`src/rtl/comb_logic_pipe_if.sv`:
```
// Bus for comb_logic_pipe: control, input sample, and output/status.
// Width of occupancy is derived from the same STAGES/REG_EVERY as the pipe.
interface comb_logic_pipe_if #(
  parameter int WIDTH     = 8,
  parameter int STAGES    = 60,
  parameter int REG_EVERY = 15
);
  localparam int L     = (STAGES + REG_EVERY - 1) / REG_EVERY;
  localparam int OCC_W = $clog2(L + 1);

  logic             en;
  logic             flush;
  logic             in_valid;
  logic [WIDTH-1:0] pm_in;
  logic [WIDTH-1:0] pm_out;
  logic             out_valid;
  logic [OCC_W-1:0] occupancy;
  logic             busy;

  modport master (
    output en, flush, in_valid, pm_in,
    input  pm_out, out_valid, occupancy, busy
  );

  modport slave (
    input  en, flush, in_valid, pm_in,
    output pm_out, out_valid, occupancy, busy
  );
endinterface

```
`src/rtl/comb_logic_pipe.sv`:
```
// Identity AND-chain (x & x per stage) with a register rank every REG_EVERY stages; latency L enabled cycles.
// No ready: en=0 stalls every rank and ignores the input, so upstream must hold its sample.
module comb_logic_pipe #(
  parameter int WIDTH     = 8,
  parameter int STAGES    = 60,
  parameter int REG_EVERY = 15
) (
  input logic              clk,
  input logic              reset_n,
  comb_logic_pipe_if.slave bus
);
  localparam int L     = (STAGES + REG_EVERY - 1) / REG_EVERY;
  localparam int OCC_W = $clog2(L + 1);

  // Stage index feeding rank r; the last rank always taps the chain end.
  function automatic int tap(input int r);
    return (r * REG_EVERY < STAGES) ? r * REG_EVERY : STAGES;
  endfunction

  (* keep = "true" *) logic [WIDTH-1:0] inter [0:STAGES];
  logic [WIDTH-1:0] rank_q [1:L];
  logic [L:1]       vld;
  logic [OCC_W-1:0] occ;
  logic             advance;

  assign inter[0] = bus.pm_in;
  assign advance  = bus.en & ~bus.flush;

  // After each rank the chain restarts from that rank's register output.
  for (genvar k = 1; k <= STAGES; k++) begin : g_chain
    if (k > 1 && ((k - 1) % REG_EVERY) == 0) begin : g_resume
      assign inter[k] = rank_q[(k - 1) / REG_EVERY] & rank_q[(k - 1) / REG_EVERY];
    end else begin : g_link
      assign inter[k] = inter[k - 1] & inter[k - 1];
    end
  end

  always_ff @(posedge clk or negedge reset_n) begin
    if (!reset_n) begin
      for (int r = 1; r <= L; r++) rank_q[r] <= '0;
    end else if (advance) begin
      for (int r = 1; r <= L; r++) rank_q[r] <= inter[tap(r)];
    end
  end

  // Occupancy tracks the valid bits incrementally; flush beats en and in_valid.
  always_ff @(posedge clk or negedge reset_n) begin
    if (!reset_n) begin
      vld <= '0;
      occ <= '0;
    end else if (bus.flush) begin
      vld <= '0;
      occ <= '0;
    end else if (bus.en) begin
      vld[1] <= bus.in_valid;
      for (int r = 2; r <= L; r++) vld[r] <= vld[r - 1];
      if (bus.in_valid && !vld[L]) begin
        occ <= occ + OCC_W'(1);
      end else if (!bus.in_valid && vld[L]) begin
        occ <= occ - OCC_W'(1);
      end
    end
  end

  assign bus.pm_out    = rank_q[L];
  assign bus.out_valid = vld[L];
  assign bus.occupancy = occ;
  assign bus.busy      = |occ;
endmodule

```
`src/flat_wrapper.sv`:
```
// flat-port wrapper written by rule: the top's interface ports become plain ports
module comb_logic_pipe_flat 
#(
  parameter int WIDTH     = 8,
  parameter int STAGES    = 60,
  parameter int REG_EVERY = 15
)
  (clk, reset_n, bus_en, bus_flush, bus_in_valid, bus_pm_in, bus_pm_out, bus_out_valid, bus_occupancy, bus_busy);
  comb_logic_pipe_if #(.WIDTH(WIDTH), .STAGES(STAGES), .REG_EVERY(REG_EVERY)) bus_i ();
  input logic clk;
  input logic reset_n;
  input wire logic [$bits(bus_i.en)-1:0] bus_en;
  input wire logic [$bits(bus_i.flush)-1:0] bus_flush;
  input wire logic [$bits(bus_i.in_valid)-1:0] bus_in_valid;
  input wire logic [$bits(bus_i.pm_in)-1:0] bus_pm_in;
  output wire logic [$bits(bus_i.pm_out)-1:0] bus_pm_out;
  output wire logic [$bits(bus_i.out_valid)-1:0] bus_out_valid;
  output wire logic [$bits(bus_i.occupancy)-1:0] bus_occupancy;
  output wire logic [$bits(bus_i.busy)-1:0] bus_busy;
  assign bus_i.en = bus_en;
  assign bus_i.flush = bus_flush;
  assign bus_i.in_valid = bus_in_valid;
  assign bus_i.pm_in = bus_pm_in;
  assign bus_pm_out = bus_i.pm_out;
  assign bus_out_valid = bus_i.out_valid;
  assign bus_occupancy = bus_i.occupancy;
  assign bus_busy = bus_i.busy;
  comb_logic_pipe #(.WIDTH(WIDTH), .STAGES(STAGES), .REG_EVERY(REG_EVERY)) u_core (.clk(clk), .reset_n(reset_n), .bus(bus_i));
endmodule
```
`config.mk`:
```
export PLATFORM = ihp-sg13g2
export DESIGN_NAME = comb_logic_pipe_flat
export DESIGN_NICKNAME = d
export VERILOG_FILES = /design/src/rtl/comb_logic_pipe_if.sv /design/src/rtl/comb_logic_pipe.sv /design/src/flat_wrapper.sv
export SDC_FILE = /design/constraint.sdc
export NUM_CORES = 1
export LEC_CHECK = 0
export BUFFER_PORTS_ARGS = -buffer_cell sg13g2_buf_2
export CORE_MARGIN = 20
export CORE_UTILIZATION = 55
export DETAILED_ROUTE_END_ITERATION = 6
export GPL_TIMING_DRIVEN = 0
export MAX_ROUTING_LAYER = Metal4
export PLACE_DENSITY = 0.74
export SETUP_SLACK_MARGIN = 0.2
export SLEW_MARGIN = 0
export SYNTH_ARGS = -nofsm -noshare
export SYNTH_HDL_FRONTEND = slang
export SYNTH_SLANG_ARGS = --single-unit
```
`constraint.sdc`:
```
create_clock -name clk -period 1 [get_ports clk]
set_input_delay 0.1 -clock clk [delete_from_list [all_inputs] [get_ports clk]]
set_output_delay 0.1 -clock clk [all_outputs]
set_load 0.1 [all_outputs]
```
`ihp-sg13g2_excerpts/config.mk`:
```
# Excerpt of ihp-sg13g2/config.mk
# The design's config.mk overrides what is set with ?=.
export DONT_USE_CELLS += \
sg13g2_lgcp_1 \
sg13g2_sighold \
sg13g2_slgcp_1 \
sg13g2_dfrbp_2
export CORE_MARGIN ?= 17.5
export PLACE_DENSITY ?= 0.65
export MIN_ROUTING_LAYER    ?= Metal2
export MAX_ROUTING_LAYER    ?= Metal5
```
`ihp-sg13g2_excerpts/tech.lef`:
```
# Excerpt of ihp-sg13g2/lef/sg13g2_tech.lef
LAYER Metal1
  TYPE ROUTING ;
  DIRECTION HORIZONTAL ;
  PITCH 0.42 ;
  WIDTH 0.16 ;
END Metal1
LAYER Metal2
  TYPE ROUTING ;
  DIRECTION VERTICAL ;
  PITCH 0.48 ;
  WIDTH 0.20 ;
END Metal2
LAYER Metal3
  TYPE ROUTING ;
  DIRECTION HORIZONTAL ;
  PITCH 0.42 ;
  WIDTH 0.20 ;
END Metal3
LAYER Metal4
  TYPE ROUTING ;
  DIRECTION VERTICAL ;
  PITCH 0.48 ;
  WIDTH 0.20 ;
END Metal4
LAYER Metal5
  TYPE ROUTING ;
  DIRECTION HORIZONTAL ;
  PITCH 0.42 ;
  WIDTH 0.20 ;
END Metal5
# Excerpt of ihp-sg13g2/lef/sg13g2_stdcell.lef
SITE CoreSite
  CLASS CORE ;
  SIZE 0.48 BY 3.78 ;
END CoreSite
```
`ihp-sg13g2_excerpts/setRC.tcl`:
```
# Excerpt of ihp-sg13g2/setRC.tcl
# kohm/um and pF/um, for estimates until the routed wires are extracted.
set_layer_rc -layer Metal2 -resistance 2.53519E-03 -capacitance 1.69121E-04
set_layer_rc -layer Metal3 -resistance 1.54329E-03 -capacitance 1.82832E-04
set_layer_rc -layer Metal4 -resistance 6.31424E-04 -capacitance 1.66454E-04
set_layer_rc -layer Metal5 -resistance 6.84051E-04 -capacitance 8.57431E-05
set_wire_rc -signal -resistance 2.07259E-03 -capacitance 1.73072E-04
set_wire_rc -clock -resistance 2.48603E-03 -capacitance 1.44812E-04
```
`ihp-sg13g2_excerpts/cells.lib`:
```
/* Excerpt of the cell library that the flow read, with its values unchanged. It holds, for a
   selection of cell families, the type with the most total area after synthesis of run 1. It also
   covers part of the worst setup path after synthesis of run 1. Some of that path's arcs have their
   delay table, in full. Where several tables fit an arc's edges, the slowest sets its delay; tables
   that set no delay on this path are left out. Further tables are examples, with their first few
   index points only. Everything else is left out. */
/* ihp-sg13g2/lib/sg13g2_stdcell_typ_1p20V_25C.lib */
library (sg13g2_stdcell_typ_1p20V_25C) {
  delay_model : table_lookup;
  capacitive_load_unit (1,pf);
  leakage_power_unit : "1pW";
  time_unit : "1ns";
  voltage_unit : "1V";
  input_threshold_pct_fall : 50;
  input_threshold_pct_rise : 50;
  nom_temperature : 25;
  nom_voltage : 1.2;
  output_threshold_pct_fall : 50;
  output_threshold_pct_rise : 50;
  slew_lower_threshold_pct_fall : 20;
  slew_lower_threshold_pct_rise : 20;
  slew_upper_threshold_pct_fall : 80;
  slew_upper_threshold_pct_rise : 80;
  operating_conditions (sg13g2_stdcell_typ_1p20V_25C) {
    process : 1;
    temperature : 25;
    voltage : 1.2;
  }
  power_lut_template (POWER_7x7ds1) {
    variable_1 : input_transition_time;
    variable_2 : total_output_net_capacitance;
  }
  lu_table_template (TIMING_DELAY_7x7ds1) {
    variable_1 : input_net_transition;
    variable_2 : total_output_net_capacitance;
  }
  power_lut_template (passive_POWER_7x1ds1) {
    variable_1 : input_transition_time;
  }
  cell (sg13g2_a22oi_1) {
    area : 10.8486;
    pin (Y) {
      direction : "output";
      function : "!((A1*A2)+(B1*B2))";
      max_capacitance : 0.3;
      timing () {
        related_pin : "A2";
        timing_sense : negative_unate;
        timing_type : combinational;
        when : "(A1 * B1)";
        cell_fall (TIMING_DELAY_7x7ds1) {
          index_1 ("0.0186, 0.0966, 0.174, 0.3294, 0.6408, 1.263, 2.5074");
          index_2 ("0.001, 0.0234, 0.039, 0.0648, 0.108, 0.18, 0.3");
          values ( \
            "0.0483823, 0.143352, 0.207556, 0.313234, 0.489833, 0.783476, 1.27286", \
            "0.0785711, 0.180684, 0.24529, 0.35105, 0.527692, 0.821877, 1.31111", \
            "0.0991092, 0.213344, 0.280313, 0.387183, 0.563914, 0.857796, 1.34772", \
            "0.128457, 0.267354, 0.341973, 0.455268, 0.635353, 0.929886, 1.41931", \
            "0.169431, 0.35269, 0.443231, 0.572798, 0.768603, 1.07312, 1.56514", \
            "0.22376, 0.479604, 0.596449, 0.759849, 0.99071, 1.33081, 1.84813", \
            "0.296955, 0.653392, 0.818748, 1.03711, 1.3335, 1.7479, 2.33821" \
          );
        }
      }
    }
    pin (A1) {
      direction : "input";
      capacitance : 0.00310361;
    }
    pin (A2) {
      direction : "input";
      capacitance : 0.00309569;
    }
    pin (B1) {
      direction : "input";
      capacitance : 0.00303787;
    }
    pin (B2) {
      direction : "input";
      capacitance : 0.00301539;
    }
  }
  cell (sg13g2_buf_1) {
    area : 7.2576;
    cell_leakage_power : 110.317;
    pin (X) {
      direction : "output";
      function : "A";
      max_capacitance : 0.3;
      internal_power () {
        related_pin : "A";
        rise_power (POWER_7x7ds1) {
          index_1 ("0.0186, 0.0966, 0.174");
          index_2 ("0.001, 0.0234");
          values ( \
            "0.00571442, 0.00612442", \
            "0.00544305, 0.00577911", \
            "0.00548104, 0.00572757" \
          );
        }
      }
    }
    pin (A) {
      direction : "input";
      capacitance : 0.00226339;
    }
  }
  cell (sg13g2_dfrbpq_1) {
    area : 48.9888;
    cell_leakage_power : 510.516;
    pin (Q) {
      direction : "output";
      function : "IQ";
      max_capacitance : 0.3;
      timing () {
        related_pin : "CLK";
        timing_sense : non_unate;
        timing_type : rising_edge;
        cell_rise (TIMING_DELAY_7x7ds1) {
          index_1 ("0.0186, 0.0966, 0.174, 0.3294, 0.6408, 1.263, 2.5074");
          index_2 ("0.001, 0.0234, 0.039, 0.0648, 0.108, 0.18, 0.3");
          values ( \
            "0.156312, 0.221556, 0.264872, 0.336742, 0.456284, 0.655461, 0.98727", \
            "0.193883, 0.259702, 0.303134, 0.374646, 0.494267, 0.693571, 1.02603", \
            "0.219552, 0.28525, 0.328671, 0.400172, 0.519756, 0.718981, 1.05283", \
            "0.258003, 0.323679, 0.367198, 0.438686, 0.558207, 0.75734, 1.0894", \
            "0.313349, 0.378983, 0.422406, 0.494019, 0.613563, 0.812697, 1.14462", \
            "0.389671, 0.455303, 0.498808, 0.570266, 0.689911, 0.889149, 1.22102", \
            "0.492522, 0.55849, 0.601935, 0.673454, 0.793027, 0.992345, 1.32417" \
          );
        }
      }
    }
    pin (CLK) {
      direction : "input";
      capacitance : 0.00276968;
      internal_power () {
        rise_power (passive_POWER_7x1ds1) {
          index_1 ("0.0186, 0.0966, 0.174");
          values ( \
            "0.0110468, 0.0106605, 0.0106869" \
          );
        }
      }
    }
    pin (D) {
      direction : "input";
      capacitance : 0.00141962;
    }
    pin (RESET_B) {
      direction : "input";
      capacitance : 0.00508666;
    }
    ff (IQ,IQN) {
      clear : "RESET_B'";
      clocked_on : "CLK";
      next_state : "D";
    }
  }
  cell (sg13g2_mux2_1) {
    area : 18.144;
    cell_leakage_power : 246.339;
    pin (X) {
      direction : "output";
      function : "(!S*A0)+(S*A1)";
      max_capacitance : 0.3;
    }
    pin (A0) {
      direction : "input";
      capacitance : 0.00278055;
    }
    pin (A1) {
      direction : "input";
      capacitance : 0.00288461;
    }
    pin (S) {
      direction : "input";
      capacitance : 0.00505031;
    }
  }
  cell (sg13g2_nand2_1) {
    area : 7.2576;
    cell_leakage_power : 81.2456;
    pin (Y) {
      direction : "output";
      function : "!(A*B)";
      max_capacitance : 0.3;
    }
    pin (A) {
      direction : "input";
      capacitance : 0.00288593;
    }
    pin (B) {
      direction : "input";
      capacitance : 0.00297812;
    }
  }
  cell (sg13g2_or3_2) {
    area : 14.5152;
    pin (X) {
      direction : "output";
      function : "(A+B+C)";
      max_capacitance : 0.6;
      timing () {
        related_pin : "C";
        timing_sense : positive_unate;
        timing_type : combinational;
        cell_fall (TIMING_DELAY_7x7ds1) {
          index_1 ("0.0186, 0.0966, 0.174, 0.3294, 0.6408, 1.263, 2.5074");
          index_2 ("0.001, 0.0468, 0.078, 0.1296, 0.216, 0.36, 0.6");
          values ( \
            "0.14715, 0.238257, 0.279294, 0.340483, 0.438591, 0.598889, 0.86539", \
            "0.176926, 0.267841, 0.309214, 0.370601, 0.46869, 0.629068, 0.895195", \
            "0.204113, 0.29589, 0.336976, 0.398735, 0.496968, 0.657509, 0.925375", \
            "0.248011, 0.342316, 0.383738, 0.445965, 0.544819, 0.705832, 0.972236", \
            "0.312144, 0.412089, 0.45431, 0.516736, 0.615186, 0.776284, 1.04263", \
            "0.394661, 0.50913, 0.552469, 0.617019, 0.712587, 0.872706, 1.13856", \
            "0.506949, 0.639821, 0.688314, 0.752884, 0.856087, 1.0158, 1.28081" \
          );
        }
      }
    }
    pin (A) {
      direction : "input";
      capacitance : 0.00258569;
    }
    pin (B) {
      direction : "input";
      capacitance : 0.00252154;
    }
    pin (C) {
      direction : "input";
      capacitance : 0.00239671;
    }
  }
}
```
# == The excerpt's cells in the synthesized netlist of run 1 ==
# synth_cell_usage
cell,count,total_area_um2
buf_1,464,3367.5
dfrbpq_1,39,1910.6
mux2_1,30,544.3
nand2_1,8,58.1
or3_2,2,29.0
a22oi_1,2,21.7
other types (13),25,304.8
all cells,570,6236.0

# == Slew, load and delay along the worst setup path after synthesis of run 1 ==
# Ideal clock, no wire load.
# synth_launch
path_kind,register -> register
launch_clock_arrival_ns,0.0000
# synth_path_arcs
cell,pins,edges,input_transition_ns,load_cap_pF,cell_delay_ns,out_arrival_ns
dfrbpq_1,CLK to Q,rise to rise,0.0000,0.1116,0.4573,0.4573
nor2b_2,B_N to Y,rise to rise,0.4569,0.0098,0.2267,0.6840
a22oi_1,A2 to Y,rise to fall,0.0671,0.0054,0.0869,0.7709
or3_2,C to X,fall to fall,0.0758,0.0030,0.1730,0.9439
a21oi_1,A2 to Y,fall to rise,0.0467,0.0014,0.0675,1.0114
# synth_capture
t_arrival_ns,1.0114
required_time_ns,0.8773
setup_slack_ns,-0.1341

==> impl_metrics.toml, run 1 <==
[sta]
timing.fmax_mhz = 1140
rsz0062_at_grt = "yes"
post-route-period-util_pct = 87.4
setup-violations-final = 0
hold_violations = 0
fin_skew_ns = 0.00464
fin_setup_tns_ns = 0
worstMarginPinSlew_ns = 0.244
fin_crit_ns = 0.874
maxSlewViolCount = 0
finalWorstSetupSlack_ns = 0.126
drv_fanout = 0
relSlewSlack_pct = 90.3

[cells_and_area]
n_fill_cell = 207
multi_input_area_um2 = 867
diodes = 0
fin_area_um2 = 3540
area_growth_pct = 23.3
regArea_um2 = 1920
nNetsFinal = 179
drive_above_1_share_pct = 31.6

[grt]
grt_usage_pct = 7.46
antenna_found_initial = 0
grt_pass1_vias = 1145
grt_pass1_wl_um = 7110
gr-total-overflow = 0
grt_max_degree = 9

[clock_network]
ctsHtreeMaxLevel = 3
cts_buffers = 9
cts_sinks = 39
cts_buffer_depth = 2
clkTransAtPathRegs_ns = 0.04
clk_latency_ns = 0.22
root_buffer = "buf_4"
cts_tree = "done"

[route]
drt_iter0_drc = 49
wl_metal2_um = 2650
first_pass_iters = 4
wl_metal3_um = 1790
drc = 0
highest_layer = "Metal4"
drtAntennaViolNets = 0
finalWirelength_um = 4520
vias = 1002
metal4_length_um = 83
avgRoutedWirePerCell_um = 26.4
viasPerCell = 5.86

[floorplan]
taps = 0
rows = 18
dieWidth_um = 112
ios = 26
start_util_pct = 58.6
dieHeight_um = 112
core_um2 = 4900
die-area_um2 = 12600

[place]
pre_cts_slack_ns = -0.296
portBuffers = 25
hpwl_um = 3180
dpl-instance-area_um2 = 3190
routabilityCongestion = 0.594

[run_status]
status = "finished clean"

[logic_synthesis]
avgSynthCellArea_um2 = 27.1
synthCells = 106
syn_nets = 119
ys_warn_count = 1
synth_area_um2 = 2870

[power_and_ir_drop]
powerDensity_nw_per_um2 = 1240
peakVddDrop_mv = 10.4
power.total_mw = 4.40
p_leak_nw = 114

[worst_setup_path]
cp_max_fo = 4
critPathCaptureType = "register"
cp.arrival_ns = 0.96
crit_type = "register to register"
rrSetupSlack_ns = 0.13
required_ns = 1.09
setup.worst_path.start_class = "register"

[job]
cap_viol_max_count = 0

[min_path]
hold_class = "input port to register"
==> path summary, 6_finish.rpt <==
check	start	end	depth (start not counted)
worst max-delay path	u_core.bus.occupancy[0]$_DFFE_PN0P_	u_core.bus.occupancy[1]$_DFFE_PN0P_	4
worst min-delay path	bus_flush	u_core.bus.occupancy[2]$_DFFE_PN0P_	2
worst max register to register	u_core.bus.occupancy[0]$_DFFE_PN0P_	u_core.bus.occupancy[1]$_DFFE_PN0P_	4
worst min register to register	u_core.vld[2]$_DFFE_PN0P_	u_core.vld[3]$_DFFE_PN0P_	2
max in group asynchronous	reset_n	u_core.rank_q[25]$_DFFE_PN0P_	4
min in group asynchronous	reset_n	u_core.rank_q[31]$_DFFE_PN0P_	2
==> timing repair <==
action | 4_1_cts | 5_1_grt
pin swaps | 1 | 3
resized for setup | 10 | 5
setup buffers | 10 | 3
setup endpoints to repair | 26 | 34
hold buffers | 0 | 0
==> metal layers <==
metal | vias to the layer above | GRT usage [%]
Metal5 | - | -
Metal1 | 526 | -
Metal4 | 0 | 0
Metal3 | 16 | 7.82
Metal2 | 460 | 14.4
==> power breakdown <==
part / internal [mW] / switching, mW
sequential: 2.58 / 0.120
combinational: 0.321 / 0.632
clock: 0.400 / 0.355
==> registers in the layout (all words and copies together), names as in the netlist <==
| name | flops |
|---|---|
| u_core.bus.pm_out | 8 |
| u_core.vld | 4 |
| u_core.bus.occupancy | 3 |
| u_core.rank_q | 24 |
==> per-stage QoR <==
stage                     util, %  hold WS (ns)  std cells
after floorplan                 -         0.153        106
after global placement       63.4         0.284        131
after detailed placement     65.0         0.289        142
after CTS                    71.1        0.0605        168
after global routing         72.2        0.0497        171
final                        72.2        0.0692        171
==> cell usage in the layout, fill, tap and decap left out, types with 3 or more instances in the layout <==
master,count
dfrbpq_2,4
a21oi_1,6
o21ai_1,3
nand2_1,8
mux2_1,30
buf_4,11
buf_2,24
buf_1,25
buf_8,7
dfrbpq_1,35
==> cell type report <==
class	instances	area share (%)
flip-flops and latches	39	54.2
multi-input cells	62	24.5
repair buffers	49	13.5
clock buffers	15	4.92
plain buffers	3	2.00
inverters	2	0.667
clock inverters	1	0.154
==> critical path: stages (launching register included) <==
cell	delay, ns
dfrbpq_2	0.21
nor2b_1	0.15
a22oi_1	0.12
or3_2	0.18
a21oi_1	0.08
(Power assumes the default switching activity.)
==> run 2: changes to the inputs <==
--- a/config.mk
+++ b/config.mk
@@ -5,13 +5,16 @@
 export SDC_FILE = /design/constraint.sdc
 export NUM_CORES = 1
 export LEC_CHECK = 0
+export ABC_AREA = 1
 export BUFFER_PORTS_ARGS = -buffer_cell sg13g2_buf_2
+export CELL_PAD_IN_SITES_DETAIL_PLACEMENT = 0
+export CELL_PAD_IN_SITES_GLOBAL_PLACEMENT = 2
 export CORE_MARGIN = 20
-export CORE_UTILIZATION = 55
+export CORE_UTILIZATION = 36
 export DETAILED_ROUTE_END_ITERATION = 6
 export GPL_TIMING_DRIVEN = 0
 export MAX_ROUTING_LAYER = Metal4
-export PLACE_DENSITY = 0.74
+export PLACE_DENSITY_LB_ADDON = 0.1
 export SETUP_SLACK_MARGIN = 0.2
 export SLEW_MARGIN = 0
 export SYNTH_ARGS = -nofsm -noshare
==> impl_metrics.toml, run 2 <==
[clock_network]
cts_sinks = 39
cts_hold_repair.buffers = 0
cts_buffer_depth = 2
clk_latency_ns = 0.23
root_buffer = "buf_4"
clkTransAtPathRegs_ns = 0.04
ctsHtreeMaxLevel = 3
cts_tree = "done"
cts_buffers = 9

[sta]
post-route-period-util_pct = 81.3
worstMarginPinSlew_ns = 0.240
setup-violations-final = 0
hold_violations = 0
rsz0062_at_grt = "yes"
fin_crit_ns = 0.813
maxSlewViolCount = 0
timing.fmax_mhz = 1230
relSlewSlack_pct = 90.4
drv_fanout = 0
fin_setup_tns_ns = 0
finalWorstSetupSlack_ns = 0.187
fin_skew_ns = 0.00472
whs_ns = 0.0345

[worst_setup_path]
crit_type = "register to register"
cp_common_cell = "buf_1"
crit_slowest_cell = "dfrbpq_2"
cpPeakStageDelay_ns = 0.21
worstPathCellList = "buf_1, nand4_1, buf_1, nor2b_1, nand2_1, o21ai_1"
cp_max_fo = 3
setup.worst_path.start_class = "register"
rrSetupSlack_ns = 0.19
cp.arrival_ns = 0.92
critPathCaptureType = "register"
required_ns = 1.11

[floorplan]
rows = 23
start_util_pct = 38.3
dieWidth_um = 132
taps = 0
core_um2 = 8010
ios = 26
die-area_um2 = 17500
dieHeight_um = 132

[logic_synthesis]
synth_area_um2 = 3070
avgSynthCellArea_um2 = 19.7
synthCells = 156
ys_warn_count = 1
syn_nets = 169

[power_and_ir_drop]
peakVddDrop_mv = 6.60
p_leak_nw = 294
power.total_mw = 4.25
powerDensity_nw_per_um2 = 1150

[grt]
grt_max_degree = 9
grt_usage_pct = 6.22
antenna_found_initial = 0
grt_pass1_wl_um = 8250
gr-total-overflow = 0
grt_pass1_vias = 1314

[cells_and_area]
largest_register_ffs = 24
top_register = "u_core.rank_q"
nNetsFinal = 223
area_growth_pct = 19.9
diodes = 0
layout_common_cells = "dfrbpq_1, buf_2, nand2_1"
drive_above_1_share_pct = 33.5
final_common_cell = "dfrbpq_1"

[min_path]
hold_class = "input port to register"

[place]
hpwl_um = 3800
pre_cts_slack_ns = -0.337
portBuffers = 25
routabilityCongestion = 0.592

[route]
drt_iter0_drc = 45
drtAntennaViolNets = 0
finalWirelength_um = 5230
wl_metal3_um = 2370
metal4_length_um = 74
first_pass_iters = 4
vias = 1167
avgRoutedWirePerCell_um = 24.3
viasPerCell = 5.43
drc = 0
wl_metal2_um = 2790

[run_status]
status = "finished clean"

[job]
cap_viol_max_count = 0
run 2: power breakdown:
group / switching [mW] / internal, mW
logic: 0.672 / 0.300
clock network: 0.360 / 0.400
registers: 0.0797 / 2.44
total: 1.11 / 3.14
run 2: what timing repair did:
action                     4_1_cts  5_1_grt
gates resized for setup         13        2
setup buffers                    5        1
gates cloned                     0        0
setup endpoints to repair       27       20
pin swaps                        2        2
run 2: metrics by stage:
step,cell area (um2),instances,utilization (%)
after floorplan,3080,156,-
after global placement,3310,181,41.3
after detailed placement,3400,193,42.4
after CTS,3660,214,45.7
after global routing,3680,215,46.0
final,3680,215,46.0
run 2: final timing paths:
path / from / endpoint / cells after the start
min in group asynchronous: reset_n / u_core.rank_q[24]$_DFFE_PN0P_ / 2
max in group asynchronous: reset_n / u_core.bus.pm_out[1]$_DFFE_PN0P_ / 3
hold / removal: bus_pm_in[5] / u_core.rank_q[29]$_DFFE_PN0P_ / 3
setup reg to reg: u_core.bus.occupancy[1]$_DFFE_PN0P_ / u_core.bus.occupancy[1]$_DFFE_PN0P_ / 6
setup / recovery: u_core.bus.occupancy[1]$_DFFE_PN0P_ / u_core.bus.occupancy[1]$_DFFE_PN0P_ / 6
hold reg to reg: u_core.rank_q[17]$_DFFE_PN0P_ / u_core.rank_q[9]$_DFFE_PN0P_ / 2
run 2: cell type report:
cell class              count  area (um2)
plain buffers               6         142
clock inverters             1        5.44
multi-input cells          88         880
flip-flops and latches     39        1920
inverters                  23         151
repair buffers             43         414
clock buffers              15         174
fillers                   481        4330
run 2: worst max-delay path: cells and delay by family (launching register included):
family / cells / cell delay [ns]
DFF: 1 / 0.21
AOI/OAI and AO/OA: 1 / 0.04
and+or+nand+nor: 3 / 0.26
buffers and inverters: 2 / 0.19
run 2: routing by layer:
metal	global-route usage, %	part of all wire, %	vias up
Metal1	-	-	643
Metal2	11.4	53	511
Metal3	7.04	45	13
Metal4	0	1.4	0
Metal5	-	0	-
==> run 3: changes to the inputs <==
==> constraint.sdc (replaced) <==
create_clock -name clk -period 0.8 [get_ports clk]
set_input_delay 0.08 -clock clk [delete_from_list [all_inputs] [get_ports clk]]
set_output_delay 0.08 -clock clk [all_outputs]
set_load 0.1 [all_outputs]
==> impl_metrics.toml, run 3 (synthesis gave the netlist of run 2 again) <==
[run_status]
status = "finished, violations left"
violations = "negative setup slack"

[floorplan]
rows = 23
start_util_pct = 38.3
ios = 26
dieHeight_um = 132
core_um2 = 8010
taps = 0
die-area_um2 = 17500
dieWidth_um = 132

[clock_network]
cts_sinks = 39
ctsHtreeMaxLevel = 3
clkTransAtPathRegs_ns = 0.04
cts_buffers = 9
root_buffer = "buf_4"
cts_hold_repair.buffers = 0
cts_buffer_depth = 2
clk_latency_ns = 0.23
cts_tree = "done"

[power_and_ir_drop]
p_leak_nw = 266
power.total_mw = 6.04
powerDensity_nw_per_um2 = 1330
peakVddDrop_mv = 7.38

[route]
drc = 0
highest_layer = "Metal4"
wl_metal2_um = 3090
first_pass_iters = 4
wl_metal3_um = 2600
drt_iter0_drc = 51
metal4_length_um = 31
avgRoutedWirePerCell_um = 24.6
finalWirelength_um = 5720
viasPerCell = 5.43
vias = 1266
drtAntennaViolNets = 0

[worst_setup_path]
setup.worst_path.start_class = "register"
rr_startpoint = "u_core.bus.occupancy[0]$_DFFE_PN0P_"
required_ns = 0.91
cp_max_fo = 4
cp.arrival_ns = 0.92
crit_type = "register to register"
critPathCaptureType = "register"
reg2reg_depth = 6
rrSetupSlack_ns = -0.01
r2r-end = "u_core.bus.occupancy[2]$_DFFE_PN0P_"

[sta]
relSlewSlack_pct = 90.9
post-route-period-util_pct = 102
maxSlewViolCount = 0
fin_crit_ns = 0.813
finalWorstSetupSlack_ns = -0.0135
fin_skew_ns = 0.00388
timing.fmax_mhz = 1230
setup-violations-final = 2
drv_fanout = 0
hold_violations = 0
rsz0062_at_grt = "yes"
worstMarginPinSlew_ns = 0.229

[grt]
grt_pass1_wl_um = 8630
gr-total-overflow = 0
grt_pass1_vias = 1373
grt_max_degree = 9
antenna_found_initial = 0
grt_usage_pct = 6.41

[job]
cap_viol_max_count = 0

[cells_and_area]
multi_input_area_um2 = 904
top_register = "u_core.rank_q"
diodes = 0
drive_above_1_share_pct = 40.8
nNetsFinal = 243
n_fill_cell = 410
layout_common_cells = "buf_1, dfrbpq_1, nand2_1"
area_growth_pct = 47.5
largest_register_ffs = 24
fin_area_um2 = 4530
regArea_um2 = 1930
final_cells = 233
post-route-util_pct = 56.6

[place]
portBuffers = 25
pre_cts_slack_ns = -0.508
placed_cells = 193
dpl-instance-area_um2 = 3410
routabilityCongestion = 0.581
hpwl_um = 3690

[min_path]
min_to = "u_core.rank_q[25]$_DFFE_PN0P_"
whs_path_depth = 3
hold_class = "input port to register"
hold_start = "bus_pm_in[1]"
==> run 3: stage by stage <==
step           hold slack [ns]  TNS (ns)
2_1_floorplan            0.177    -0.368
3_3_place_gp             0.247   -0.0620
3_5_place_dp             0.249    -11.98
4_1_cts                0.00741         0
5_1_grt                0.00313    -0.188
6_report                0.0146   -0.0192
==> run 3: critical path, cell delays in order (launching register included) <==
cell and delay, ns:
dfrbpq_2 0.21, buf_2 0.09, nand4_1 0.12, nand2_1 0.10, nand2_1 0.06, nand2_1 0.04, nor2b_2 0.09
==> run 3: where the power goes <==
| group | internal (mW) | switching (mW) |
|---|---|---|
| Combinational | 0.951 | 0.927 |
| Sequential | 3.07 | 0.159 |
| Clock | 0.472 | 0.457 |
==> run 3: cell type report <==
class	instances	share of cell area, %
Sequential cell	39	42.6
Timing Repair Buffer	63	26.4
Inverter	23	3.32
Buffer	6	4.08
Multi-Input combinational cell	88	19.9
Clock inverter	1	0.120
Clock buffer	13	3.52
==> run 3: worst max-delay path by stage <==
stage,from,end,slack (ns),cells after the start
2_1_floorplan,u_core.bus.occupancy[1]$_DFFE_PN0P_,bus_busy,-0.31,2
3_3_place_gp,reset_n,u_core.bus.pm_out[3]$_DFFE_PN0P_,-0.007,1
3_5_place_dp,bus_en,u_core.bus.pm_out[6]$_DFFE_PN0P_,-0.51,8
4_1_cts,u_core.bus.occupancy[0]$_DFFE_PN0P_,bus_busy,0.004,3
5_1_grt,u_core.bus.occupancy[0]$_DFFE_PN0P_,u_core.bus.occupancy[2]$_DFFE_PN0P_,-0.07,6
6_report,u_core.bus.occupancy[0]$_DFFE_PN0P_,u_core.bus.occupancy[2]$_DFFE_PN0P_,-0.01,6
==> run 3: repair_timing <==
action	CTS	global route
setup endpoints to repair	51	39
pin swaps	4	3
gates resized for setup	56	26
setup buffers	19	7
==> run 3: metal layers <==
layer | vias to the layer above | GRT usage [%]
Metal3 | 16 | 7.63
Metal4 | 0 | 0
Metal1 | 681 | -
Metal5 | - | -
Metal2 | 569 | 11.2
